`src/rtl/expmul_pipe_pkg.sv`:
```
// Shared attention-datapath types and constants.
// Includes the shift type and the fixed-point log2(e) constants used by the exp-multiply path.
package expmul_pipe_pkg;

  localparam int DATA_W_DEF  = 8;
  localparam int VEC_LEN_DEF = 16;
  localparam int SHIFT_W_DEF = 5;

  // log2(e) ~= 23/16, i.e. 1 + 1/2 - 1/16
  localparam int LOG2E_NUM  = 23;
  localparam int LOG2E_FRAC = 4;

  typedef logic signed [DATA_W_DEF-1:0]          INT_T;
  typedef logic [VEC_LEN_DEF*DATA_W_DEF-1:0]     STAR_VECTOR_T;
  typedef logic [SHIFT_W_DEF-1:0]                EXP_SHIFT_T;

endpackage

```
`src/rtl/expmul_pipe_log2exp_shift.sv`:
```
// Maps a max-relative exponent d = a - b onto the right-shift amount that approximates exp(d).
// The block is purely combinational and handles the clamp, the rounding and the saturation.
module log2exp_shift
  import expmul_pipe_pkg::*;
#(
  parameter int DATA_W  = 8,
  parameter int SHIFT_W = 5
) (
  input  logic signed [DATA_W:0]  i_d,
  output logic [SHIFT_W-1:0]      o_s
);

  localparam int T_W = DATA_W + 8;
  localparam logic signed [T_W-1:0] NUM  = T_W'(LOG2E_NUM);
  localparam logic signed [T_W-1:0] HALF = T_W'(1 << (LOG2E_FRAC - 1));
  localparam logic signed [T_W-1:0] SAT  = T_W'((1 << SHIFT_W) - 1);

  logic signed [DATA_W:0] w_dc;
  logic signed [T_W-1:0]  w_dx;
  logic signed [T_W-1:0]  w_t;
  logic signed [T_W-1:0]  w_q;
  logic signed [T_W-1:0]  w_s;

  // clamp positive d, scale by log2(e), round to nearest with ties toward +inf, saturate
  always_comb begin
    w_dc = '0;
    if (i_d > 0) begin
      w_dc = '0;
    end else begin
      w_dc = i_d;
    end
    w_dx = {{(T_W-DATA_W-1){w_dc[DATA_W]}}, w_dc};
    w_t  = w_dx * NUM;
    w_q  = (w_t + HALF) >>> LOG2E_FRAC;
    w_s  = -w_q;
    if (w_s > SAT) begin
      o_s = '1;
    end else begin
      o_s = w_s[SHIFT_W-1:0];
    end
  end

endmodule

```
`src/rtl/expmul_pipe.sv`:
```
// Three-stage valid/ready pipeline that computes v_out[i] = exp(a - b) * v_in[i] with shift-only scaling.
// Each stage collapses bubbles independently, so up to three transactions are held while downstream stalls.
module expmul_pipe
  import expmul_pipe_pkg::*;
#(
  parameter int VEC_LEN = 16,
  parameter int DATA_W  = 8,
  parameter int TAG_W   = 4,
  parameter int SHIFT_W = 5
) (
  input  logic                       clk,
  input  logic                       rst,
  input  logic                       vld_in,
  output logic                       rdy_out,
  input  logic [DATA_W-1:0]          a_in,
  input  logic [DATA_W-1:0]          b_in,
  input  logic [VEC_LEN*DATA_W-1:0]  v_in,
  input  logic [TAG_W-1:0]           tag_in,
  output logic                       vld_out,
  input  logic                       rdy_in,
  output logic [VEC_LEN*DATA_W-1:0]  v_out,
  output logic [TAG_W-1:0]           tag_out,
  output logic                       uflow_out
);

  logic                       r_s1_vld;
  logic [DATA_W-1:0]          r_s1_a;
  logic [DATA_W-1:0]          r_s1_b;
  logic [VEC_LEN*DATA_W-1:0]  r_s1_v;
  logic [TAG_W-1:0]           r_s1_tag;

  logic                       r_s2_vld;
  logic [SHIFT_W-1:0]         r_s2_s;
  logic [VEC_LEN*DATA_W-1:0]  r_s2_v;
  logic [TAG_W-1:0]           r_s2_tag;

  logic                       r_s3_vld;
  logic [VEC_LEN*DATA_W-1:0]  r_s3_v;
  logic [TAG_W-1:0]           r_s3_tag;
  logic                       r_s3_uflow;

  logic                       w_adv1;
  logic                       w_adv2;
  logic                       w_adv3;
  logic signed [DATA_W:0]     w_d;
  logic [SHIFT_W-1:0]         w_s;
  logic                       w_uflow;
  logic [VEC_LEN*DATA_W-1:0]  w_scaled;

  // a stage moves when it is empty or the stage after it moves; nothing depends on vld_in
  always_comb begin
    w_adv3 = !r_s3_vld || rdy_in;
    w_adv2 = !r_s2_vld || w_adv3;
    w_adv1 = !r_s1_vld || w_adv2;
  end

  assign rdy_out   = w_adv1;
  assign vld_out   = r_s3_vld;
  assign v_out     = r_s3_v;
  assign tag_out   = r_s3_tag;
  assign uflow_out = r_s3_uflow;

  // one extra bit so the full a - b range is representable
  assign w_d = {r_s1_a[DATA_W-1], r_s1_a} - {r_s1_b[DATA_W-1], r_s1_b};

  log2exp_shift #(
    .DATA_W  (DATA_W),
    .SHIFT_W (SHIFT_W)
  ) u_log2exp_shift (
    .i_d (w_d),
    .o_s (w_s)
  );

  // per-lane arithmetic shift; shifts of DATA_W or more flush every lane to zero
  always_comb begin
    w_uflow  = (r_s2_s >= SHIFT_W'(DATA_W));
    w_scaled = '0;
    for (int i = 0; i < VEC_LEN; i++) begin
      if (w_uflow) begin
        w_scaled[i*DATA_W +: DATA_W] = '0;
      end else begin
        w_scaled[i*DATA_W +: DATA_W] = $signed(r_s2_v[i*DATA_W +: DATA_W]) >>> r_s2_s;
      end
    end
  end

  // stage registers; data only loads with a valid beat, valids follow the advance chain
  always_ff @(posedge clk) begin
    if (rst) begin
      r_s1_vld   <= 1'b0;
      r_s1_a     <= '0;
      r_s1_b     <= '0;
      r_s1_v     <= '0;
      r_s1_tag   <= '0;
      r_s2_vld   <= 1'b0;
      r_s2_s     <= '0;
      r_s2_v     <= '0;
      r_s2_tag   <= '0;
      r_s3_vld   <= 1'b0;
      r_s3_v     <= '0;
      r_s3_tag   <= '0;
      r_s3_uflow <= 1'b0;
    end else begin
      if (w_adv1) begin
        r_s1_vld <= vld_in;
        if (vld_in) begin
          r_s1_a   <= a_in;
          r_s1_b   <= b_in;
          r_s1_v   <= v_in;
          r_s1_tag <= tag_in;
        end
      end
      if (w_adv2) begin
        r_s2_vld <= r_s1_vld;
        if (r_s1_vld) begin
          r_s2_s   <= w_s;
          r_s2_v   <= r_s1_v;
          r_s2_tag <= r_s1_tag;
        end
      end
      if (w_adv3) begin
        r_s3_vld <= r_s2_vld;
        if (r_s2_vld) begin
          r_s3_v     <= w_scaled;
          r_s3_tag   <= r_s2_tag;
          r_s3_uflow <= w_uflow;
        end
      end
    end
  end

endmodule
```
`config.mk`:
```
export PLATFORM = ihp-sg13g2
export DESIGN_NAME = expmul_pipe
export DESIGN_NICKNAME = d
export VERILOG_FILES = /design/src/rtl/expmul_pipe_pkg.sv /design/src/rtl/expmul_pipe_log2exp_shift.sv /design/src/rtl/expmul_pipe.sv
export SDC_FILE = /design/constraint.sdc
export NUM_CORES = 1
export LEC_CHECK = 0
export ABC_AREA = 1
export BUFFER_PORTS_ARGS = -buffer_cell sg13g2_buf_1
export CORE_MARGIN = 24
export CORE_UTILIZATION = 53
export DETAILED_ROUTE_END_ITERATION = 8
export PLACE_DENSITY = 0.87
export SYNTH_ARGS = -nofsm -noshare
export SYNTH_HDL_FRONTEND = slang
export SYNTH_SLANG_ARGS = --single-unit
export TNS_END_PERCENT = 1
```
`constraint.sdc`:
```
create_clock -name clk -period 2.9 [get_ports clk]
set_input_delay 0.29 -clock clk [delete_from_list [all_inputs] [get_ports clk]]
set_output_delay 0.29 -clock clk [all_outputs]
set_load 0.005 [all_outputs]
```
==> impl_metrics.yaml, run 1 <==
clock_network:
  cts_buffers: 62
  cts.path.max_buffers: 3
  cts_tree: "done"
  cts_root_buf: "buf_8"
  h-tree-depth: 3
  hold_buffers: 0
  worstSkewPairLatency_ns: 0.35
  cts.sinks: 421
  clkTransAtPathRegs_ns: 0.03
synthesis:
  synth-main-ff-cell: "dfrbpq_1"
  synth_area_per_cell_um2: 14.47
  synth_top_area_cell: "dfrbpq_1"
  ys_warn_count: 1
  synth_most_common_cell: "a21oi_1"
  syn_inst: 2793
  synth_common_cells: "a21oi_1, o21ai_1, dfrbpq_1"
  synth_top_cell_area_share_pct: 51.05
  ys_types: 30
  synth_area_leaders: "dfrbpq_1, a21oi_1, o21ai_1, nand2_1, buf_1"
  ys_seq_elements: 421
  netlist_area_mm2: 0.04040
  yosysSeqAreaShare_pct: 51.05
power_and_ir_drop:
  peakVddDrop_uv: 13220
  total_power_mw: 15.65
  p_leak_nw: 1858
  p_per_area_mw_per_mm2: 313.8
sta:
  setup_viol_count_final: 5
  period_minus_slack_ns: 3.253
  tightest_slew_ns: 0.4994
  rsz0062_at_grt: "true"
  post-route-period-util_pct: 112.2
  skew_ns: 0.01124
  slew_headroom_pct: 80.08
  clock.fmax_mhz: 307.4
  drv_fanout: 0
  hold_viol: 0
  timing.final.ws_setup_ns: -0.3532
  drv_slew: 0
worst_setup_path:
  setup.worst_path.end_class: "flop"
  cp.required_ns: 3.13
  crit_top_cell: "nand2_2"
  cp_max_fo: 5
  slowest_stage: "dfrbpq_2"
  critical_path_arrival_ns: 3.49
  start_kind: "flop"
  setup.worst_path.class: "flop to flop"
  worst_path_largest_cell_delay_ns: 0.19
detailed_routing:
  wire_per_inst_um: 25.26
  viasPerCell: 5.705
  via_count: 21513
  totalWireLength_um: 95270
  drt_drc_violations_left: 0
  dr.pass1.iters: 5
  postRouteAntennaNets: 0
  first_iter_violations: 1394
floorplanning:
  die_h_um: 324.1
  core_mm2: 0.07512
  die_area_mm2: 0.1050
  nWellTaps: 0
  ios: 287
  die_w_um: 324.1
  num_rows: 72
  start_util_pct: 53.79
run_status:
  outcome: "finished, violations left"
  violations: "setup timing"
grt:
  overflow: 0
  antenna_found_initial: 0
  grt_pass1_vias: 21614
  grt_pass1_wl_um: 144500
  track_usage_pct: 11.45
  grt_max_degree: 9
cells_and_area:
  nets: 3921
  finalNonFillerCells: 3771
  syn_to_final_growth_pct: 23.41
  regArea_mm2: 0.02063
  multi_input_area_mm2: 0.01645
  fill_cells: 3643
  layout-drive-gt1-share_pct: 4.004
  diodes: 0
place:
  post-dp-hpwl_um: 76000
  placed_cells: 3687
  io_buffers: 286
  gp_congestion: 0.5438
worst_hold_path:
  hold_path_class: "primary input to flop"
job:
  drv_cap: 0
==> critical path, delay by kind of cell (launching register included) <==
kind | cells | cell delay [ns]
and+or+nand+nor | 34 | 2.20
DFF | 1 | 0.19
buffers and inverters | 8 | 0.61
AOI/OAI and AO/OA | 1 | 0.17
==> layout by cell type (no fill, tap or decap), types with 75 or more instances in the layout <==
cell type and n:
nor2_1 117, inv_1 286, a21oi_1 523, a22oi_1 75, nand3_1 86, o21ai_1 471
tiehi 421, dfrbpq_1 419, buf_1 721, nand2_1 378
==> state kept, by name (all words and copies together), names as in the netlist <==
name / flops
r_s1_a: 8
r_s1_b: 8
r_s1_tag: 4
r_s1_v: 128
r_s1_vld: 1
r_s2_s: 5
r_s2_tag: 4
r_s2_v: 128
r_s2_vld: 1
tag_out: 4
uflow_out: 1
v_out: 128
vld_out: 1
==> per-layer routing <==
metal	track usage [%]	share of wire (%)	up-vias	wire (µm)
Metal2	25.27	46	9608	44030
Metal4	0.2500	4.1	7	3946
Metal1	-	-	11232	-
Metal5	0	0.11	-	109
Metal3	20.65	50	666	47180
==> layout make-up <==
type	count	area share (%)
clock buffers	66	5.568
inverters	291	3.210
multi-input cells	1840	32.99
flip-flops and latches	421	41.37
tie cells	421	6.128
repair buffers	732	10.73
==> final timing paths <==
| path | from | to | slack (ns) | cells after the start |
|---|---|---|---|---|
| min | v_in[14] | r_s1_v[14] | 0.14 | 3 |
| max reg2reg | r_s1_b[0] | r_s2_s[0] | -0.35 | 43 |
| max | r_s1_b[0] | r_s2_s[0] | -0.35 | 43 |
| min reg2reg | tag_out[1] | tag_out[1] | 0.28 | 2 |
==> through the flow <==
| step | setup slack, ns | TNS (ns) | util [%] | hold WS (ns) | instance area, µm² |
|---|---|---|---|---|---|
| 2_1_floorplan | -0.1192 | -0.5960 | - | 0.2673 | 43450 |
| 3_3_place_gp | -0.1103 | -0.5344 | 62.43 | 0.2749 | 46890 |
| 3_5_place_dp | -0.2918 | -1.397 | 62.43 | 0.2772 | 46890 |
| 4_1_cts | -0.2655 | -1.278 | 66.31 | 0.09950 | 49810 |
| 5_1_grt | -0.6355 | -3.103 | 66.38 | 0.08548 | 49860 |
| 6_report | -0.3532 | -1.677 | 66.38 | 0.1444 | 49860 |
==> kinds of logic (layout without fill, tap and decap cells) <==
group	count (synthesis)	count (layout)	synth area share [%]
DFF	421	421	51.05
AOI/OAI and AO/OA	1109	1109	25.68
and+or+nand+nor	701	701	13.85
other	1	421	0.01796
xor gates and xnor gates	30	30	1.078
buffers and inverters	531	1089	8.331
==> power by group <==
part / internal (mW) / total (mW) / switching (mW)
Clock: 3.04 / 4.73 / 1.69
Sequential: 8.23 / 8.36 / 0.131
Combinational: 0.988 / 2.56 / 1.57
Total: 12.3 / 15.6 / 3.39
==> repair_timing <==
action	4_1_cts	5_1_grt
setup buffers	16	4
gates resized for setup	11	6
setup endpoints to repair	5	5
pin swaps	19	14
No activity file was read; power rests on OpenSTA's default activity.
==> inputs of run 2 (changes only) <==
--- a/config.mk
+++ b/config.mk
@@ -6,10 +6,10 @@
 export NUM_CORES = 1
 export LEC_CHECK = 0
 export ABC_AREA = 1
-export BUFFER_PORTS_ARGS = -buffer_cell sg13g2_buf_1
 export CORE_MARGIN = 24
-export CORE_UTILIZATION = 53
+export CORE_UTILIZATION = 57
 export DETAILED_ROUTE_END_ITERATION = 8
+export DONT_BUFFER_PORTS = 1
 export PLACE_DENSITY = 0.87
 export SYNTH_ARGS = -nofsm -noshare
 export SYNTH_HDL_FRONTEND = slang
==> impl_metrics.yaml, run 2 (synthesis gave the netlist of run 1 again) <==
grt:
  grt_max_degree: 139
  metal2_usage_pct: 29.83
  use_metal3_pct: 21.22
  use_metal4_pct: 0.6776
  track_usage_pct: 12.71
  grt.busiest_layer: "Metal2"
  grt_pass1_wl_um: 147000
  overflow: 0
  grt_pass1_vias: 20650
  antenna_found_initial: 0
sta:
  tns_ns: -2.675
  drv_fanout: 0
  rsz0062_at_grt: "true"
  post-route-period-util_pct: 118.8
  holdWs_ns: 0.01168
  period_minus_slack_ns: 3.446
  tightest_slew_ns: 0.2475
  setup_viol_count_final: 5
  drv_slew: 0
  skew_ns: 0.01801
  clock.fmax_mhz: 290.2
  hold_viol: 0
  slew_headroom_pct: 90.13
  timing.final.ws_setup_ns: -0.5457
power_and_ir_drop:
  p_leak_nw: 1654
  peakVddDrop_uv: 11060
  p_per_area_mw_per_mm2: 328.1
  total_power_mw: 15.63
cells_and_area:
  layout-drive-gt1-share_pct: 4.628
  layout_commonest_cell: "a21oi_1"
  final_cell_mix: "a21oi_1, o21ai_1, tiehi"
  nets: 3607
  diodes: 0
  utilization_pct: 68.68
  syn_to_final_growth_pct: 17.89
  fill_cells: 3150
worst_hold_path:
  hold_path_class: "primary input to flop"
clock_network:
  cts_tree: "done"
  clkTransAtPathRegs_ns: 0.03
  h-tree-depth: 3
  hold_buffers: 0
  cts_root_buf: "buf_8"
  cts.path.max_buffers: 3
  worstSkewPairLatency_ns: 0.36
  cts.sinks: 421
  cts_buffers: 62
worst_setup_path:
  cp.required_ns: 3.14
  worst_path_largest_cell_delay_ns: 0.20
  setup.worst_path.class: "flop to flop"
  critical_path_arrival_ns: 3.69
  critPathTopFamily: "simple AND/OR/NAND/NOR gates"
  slowest_stage: "o21ai_1"
  cp_max_fo: 5
  crit_top_cell: "nand2_2"
  setup.worst_path.end_class: "flop"
  crit_buf_inv: 5
  start_kind: "flop"
detailed_routing:
  viasPerCell: 6.202
  wire_per_inst_um: 28.45
  first_iter_violations: 1890
  postRouteAntennaNets: 0
  totalWireLength_um: 98350
  drt_drc_violations_left: 0
  via_count: 21439
  dr.pass1.iters: 5
run_status:
  outcome: "finished, violations left"
  violations: "setup timing"
place:
  io_buffers: 0
  gp_congestion: 0.5608
  post-dp-hpwl_um: 77410
floorplanning:
  die_area_mm2: 0.09874
  die_h_um: 314.2
  num_rows: 69
  ios: 287
  start_util_pct: 58.25
  nWellTaps: 0
  core_mm2: 0.06936
  die_w_um: 314.2
job:
  drv_cap: 0
-- run 2: changes by cell type in the layout (fill, tap and decap cells not counted), sizes merged --
| cell | delta |
|---|---|
| buf | -314 |
-- run 2: worst reg2reg max path: cells and delay by family (launching register included) --
| family | cells | stage delay [ns] |
|---|---|---|
| flops | 1 | 0.19 |
| compound gates | 1 | 0.20 |
| simple gates | 29 | 2.23 |
| buf+inv | 5 | 0.45 |
| xor+xnor | 2 | 0.28 |
-- run 2: routing by layer --
metal,vias up,wire length [µm]
Metal1,10602,-
Metal2,9736,46100
Metal3,1073,45760
Metal4,28,6351
Metal5,-,143
-- run 2: final timing paths --
kind                    from  cells after the start    endpoint  slack (ns)
setup / recovery   r_s1_b[0]                     37   r_s2_s[2]       -0.55
hold / removal           rst                      1    r_s1_vld        0.01
setup reg to reg   r_s1_b[0]                     37   r_s2_s[2]       -0.55
hold reg to reg   r_s1_v[99]                      2  r_s2_v[99]        0.28
-- run 2: final cells by class --
class                   instances  area [µm²]  share of cell area (%)
repair buffers                418        3095                   6.499
clock buffers                  66        2776                   5.828
multi-input cells            1840       16470                   34.59
flip-flops and latches        421       20630                   43.31
inverters                     291        1600                   3.360
tie cells                     421        3055                   6.415
-- run 2: what timing repair did --
item                       CTS  global route
resized for setup           17             9
gates cloned                 0             0
setup endpoints to repair    5             5
setup buffers               21             7
pin swaps                   22            13
-- run 2: per-stage QoR --
step                setup WS, ns  instance area (µm²)  std cells
floorplan                -0.1192                43450       3213
global placement        -0.08080                44570       3365
detailed placement       -0.3618                44570       3365
CTS                      -0.3206                47550       3450
global route             -0.7612                47630       3457
finish                   -0.5457                47630       3457
-- run 2: report_power, final --
group	total, mW	internal (mW)	switching [mW]
Clock	4.71	3.04	1.67
Combinational	2.53	0.943	1.59
Sequential	8.39	8.23	0.156
==> inputs of run 3 (changes only) <==
==> constraint.sdc (replaced) <==
create_clock -name clk -period 3.15 [get_ports clk]
set_input_delay 0.315 -clock clk [delete_from_list [all_inputs] [get_ports clk]]
set_output_delay 0.315 -clock clk [all_outputs]
set_load 0.005 [all_outputs]
==> impl_metrics.yaml, run 3 (synthesis gave the netlist of run 1 again) <==
clock_network:
  worstSkewPairLatency_ns: 0.35
  clkTransAtPathRegs_ns: 0.03
  cts.path.max_buffers: 3
  cts_tree: "done"
  h-tree-depth: 3
  cts_buffers: 62
  cts_root_buf: "buf_8"
  cts.sinks: 421
sta:
  slew_headroom_pct: 83.21
  drv_fanout: 0
  holdWs_ns: 0.03854
  timing.final.ws_setup_ns: -0.3903
  post-route-period-util_pct: 112.4
  drv_slew: 0
  rsz0062_at_grt: "true"
  skew_ns: 0.01416
  setup_viol_count_final: 5
  tightest_slew_ns: 0.4210
  clock.fmax_mhz: 282.5
  period_minus_slack_ns: 3.540
  hold_viol: 0
power_and_ir_drop:
  total_power_mw: 14.20
  peakVddDrop_uv: 7367
  p_leak_nw: 1679
  p_per_area_mw_per_mm2: 301.8
job:
  drv_cap: 0
grt:
  track_usage_pct: 12.16
  overflow: 0
  antenna_found_initial: 0
  grt_max_degree: 139
  grt_pass1_wl_um: 141700
  grt_pass1_vias: 20195
cells_and_area:
  nets: 3530
  layout_commonest_cell: "a21oi_1"
  utilization_pct: 67.84
  layout-drive-gt1-share_pct: 4.586
  fill_cells: 3173
  diodes: 0
  syn_to_final_growth_pct: 16.46
  final_cell_mix: "a21oi_1, o21ai_1, tiehi"
  finalNonFillerCells: 3380
worst_setup_path:
  start_kind: "flop"
  slowest_stage: "dfrbpq_2"
  cp_max_fo: 5
  critical_path_arrival_ns: 3.77
  crit_top_cell: "nand2_2"
  cp.required_ns: 3.38
  setup.worst_path.end_class: "flop"
  setup.worst_path.class: "flop to flop"
  worst_path_largest_cell_delay_ns: 0.20
detailed_routing:
  dr.pass1.iters: 7
  totalWireLength_um: 95470
  drt_drc_violations_left: 0
  postRouteAntennaNets: 0
  wire_per_inst_um: 28.25
  via_count: 21017
  viasPerCell: 6.218
  first_iter_violations: 1608
run_status:
  violations: "setup timing"
  outcome: "finished, violations left"
floorplanning:
  die_area_mm2: 0.09874
  start_util_pct: 58.25
  die_h_um: 314.2
  die_w_um: 314.2
  ios: 287
  core_mm2: 0.06936
  num_rows: 69
  nWellTaps: 0
place:
  placed_cells: 3273
  io_buffers: 0
  post-dp-hpwl_um: 75370
  preCtsSetupSlack_ns: -0.2639
  gp_congestion: 0.5529
worst_hold_path:
  hold_path_class: "primary input to flop"
## run 3: cell types whose count changed in the layout (fill, tap and decap cells not counted), sizes merged
cell / delta
buf: -77
## run 3: area by class of cell
| class | count | area [µm²] | area share [%] |
|---|---|---|---|
| Sequential cell | 421 | 20630 | 43.84 |
| Multi-Input combinational cell | 1840 | 16460 | 34.98 |
| Tie cell | 421 | 3055 | 6.493 |
| Clock buffer | 66 | 2776 | 5.900 |
| Timing Repair Buffer | 341 | 2520 | 5.356 |
| Inverter | 291 | 1613 | 3.428 |
## run 3: worst max-delay path: cells and delay by family (launching register included)
kind / cells / cell delay [ns]
AOI/OAI and AO/OA: 2 / 0.18
and+or+nand+nor: 34 / 2.57
DFF: 1 / 0.20
buffers and inverters: 6 / 0.48
## run 3: where the power goes
part	total (mW)	switching (mW)	internal (mW)
Combinational	2.16	1.41	0.754
Clock	4.32	1.52	2.79
Sequential	7.72	0.140	7.58
## run 3: routing by layer
metal	vias to the layer above	share of wire, %	global-route usage, %	wire [µm]
Metal1	10442	-	-	-
Metal2	9574	46	27.95	43970
Metal5	-	0.14	0.006958	130
Metal4	20	5.9	0.3755	5672
Metal3	981	48	20.97	45700
## run 3: stage by stage
step | setup TNS (ns) | instance area [µm²]
detailed placement | -1.276 | 43880
floorplan | 0 | 43450
CTS | -0.3754 | 46940
global placement | 0 | 43880
global route | -2.930 | 47050
finish | -1.909 | 47050
## run 3: path summary, 6_finish.rpt
kind / startpoint / to / slack (ns) / cells past startpoint
hold / removal: rst / v_out[0] / 0.04 / 1
hold reg to reg: r_s1_v[86] / r_s1_v[86] / 0.30 / 2
setup / recovery: r_s1_a[1] / r_s2_s[1] / -0.39 / 42
setup reg to reg: r_s1_a[1] / r_s2_s[1] / -0.39 / 42
## run 3: repair_timing
item                                    in CTS  in global routing
hold buffers                                 0                  0
setup buffers                               32                 11
gates cloned                                 0                  0
endpoints found under the setup margin       5                  5
pin swaps                                   22                 18
gates resized for setup                     12                 12
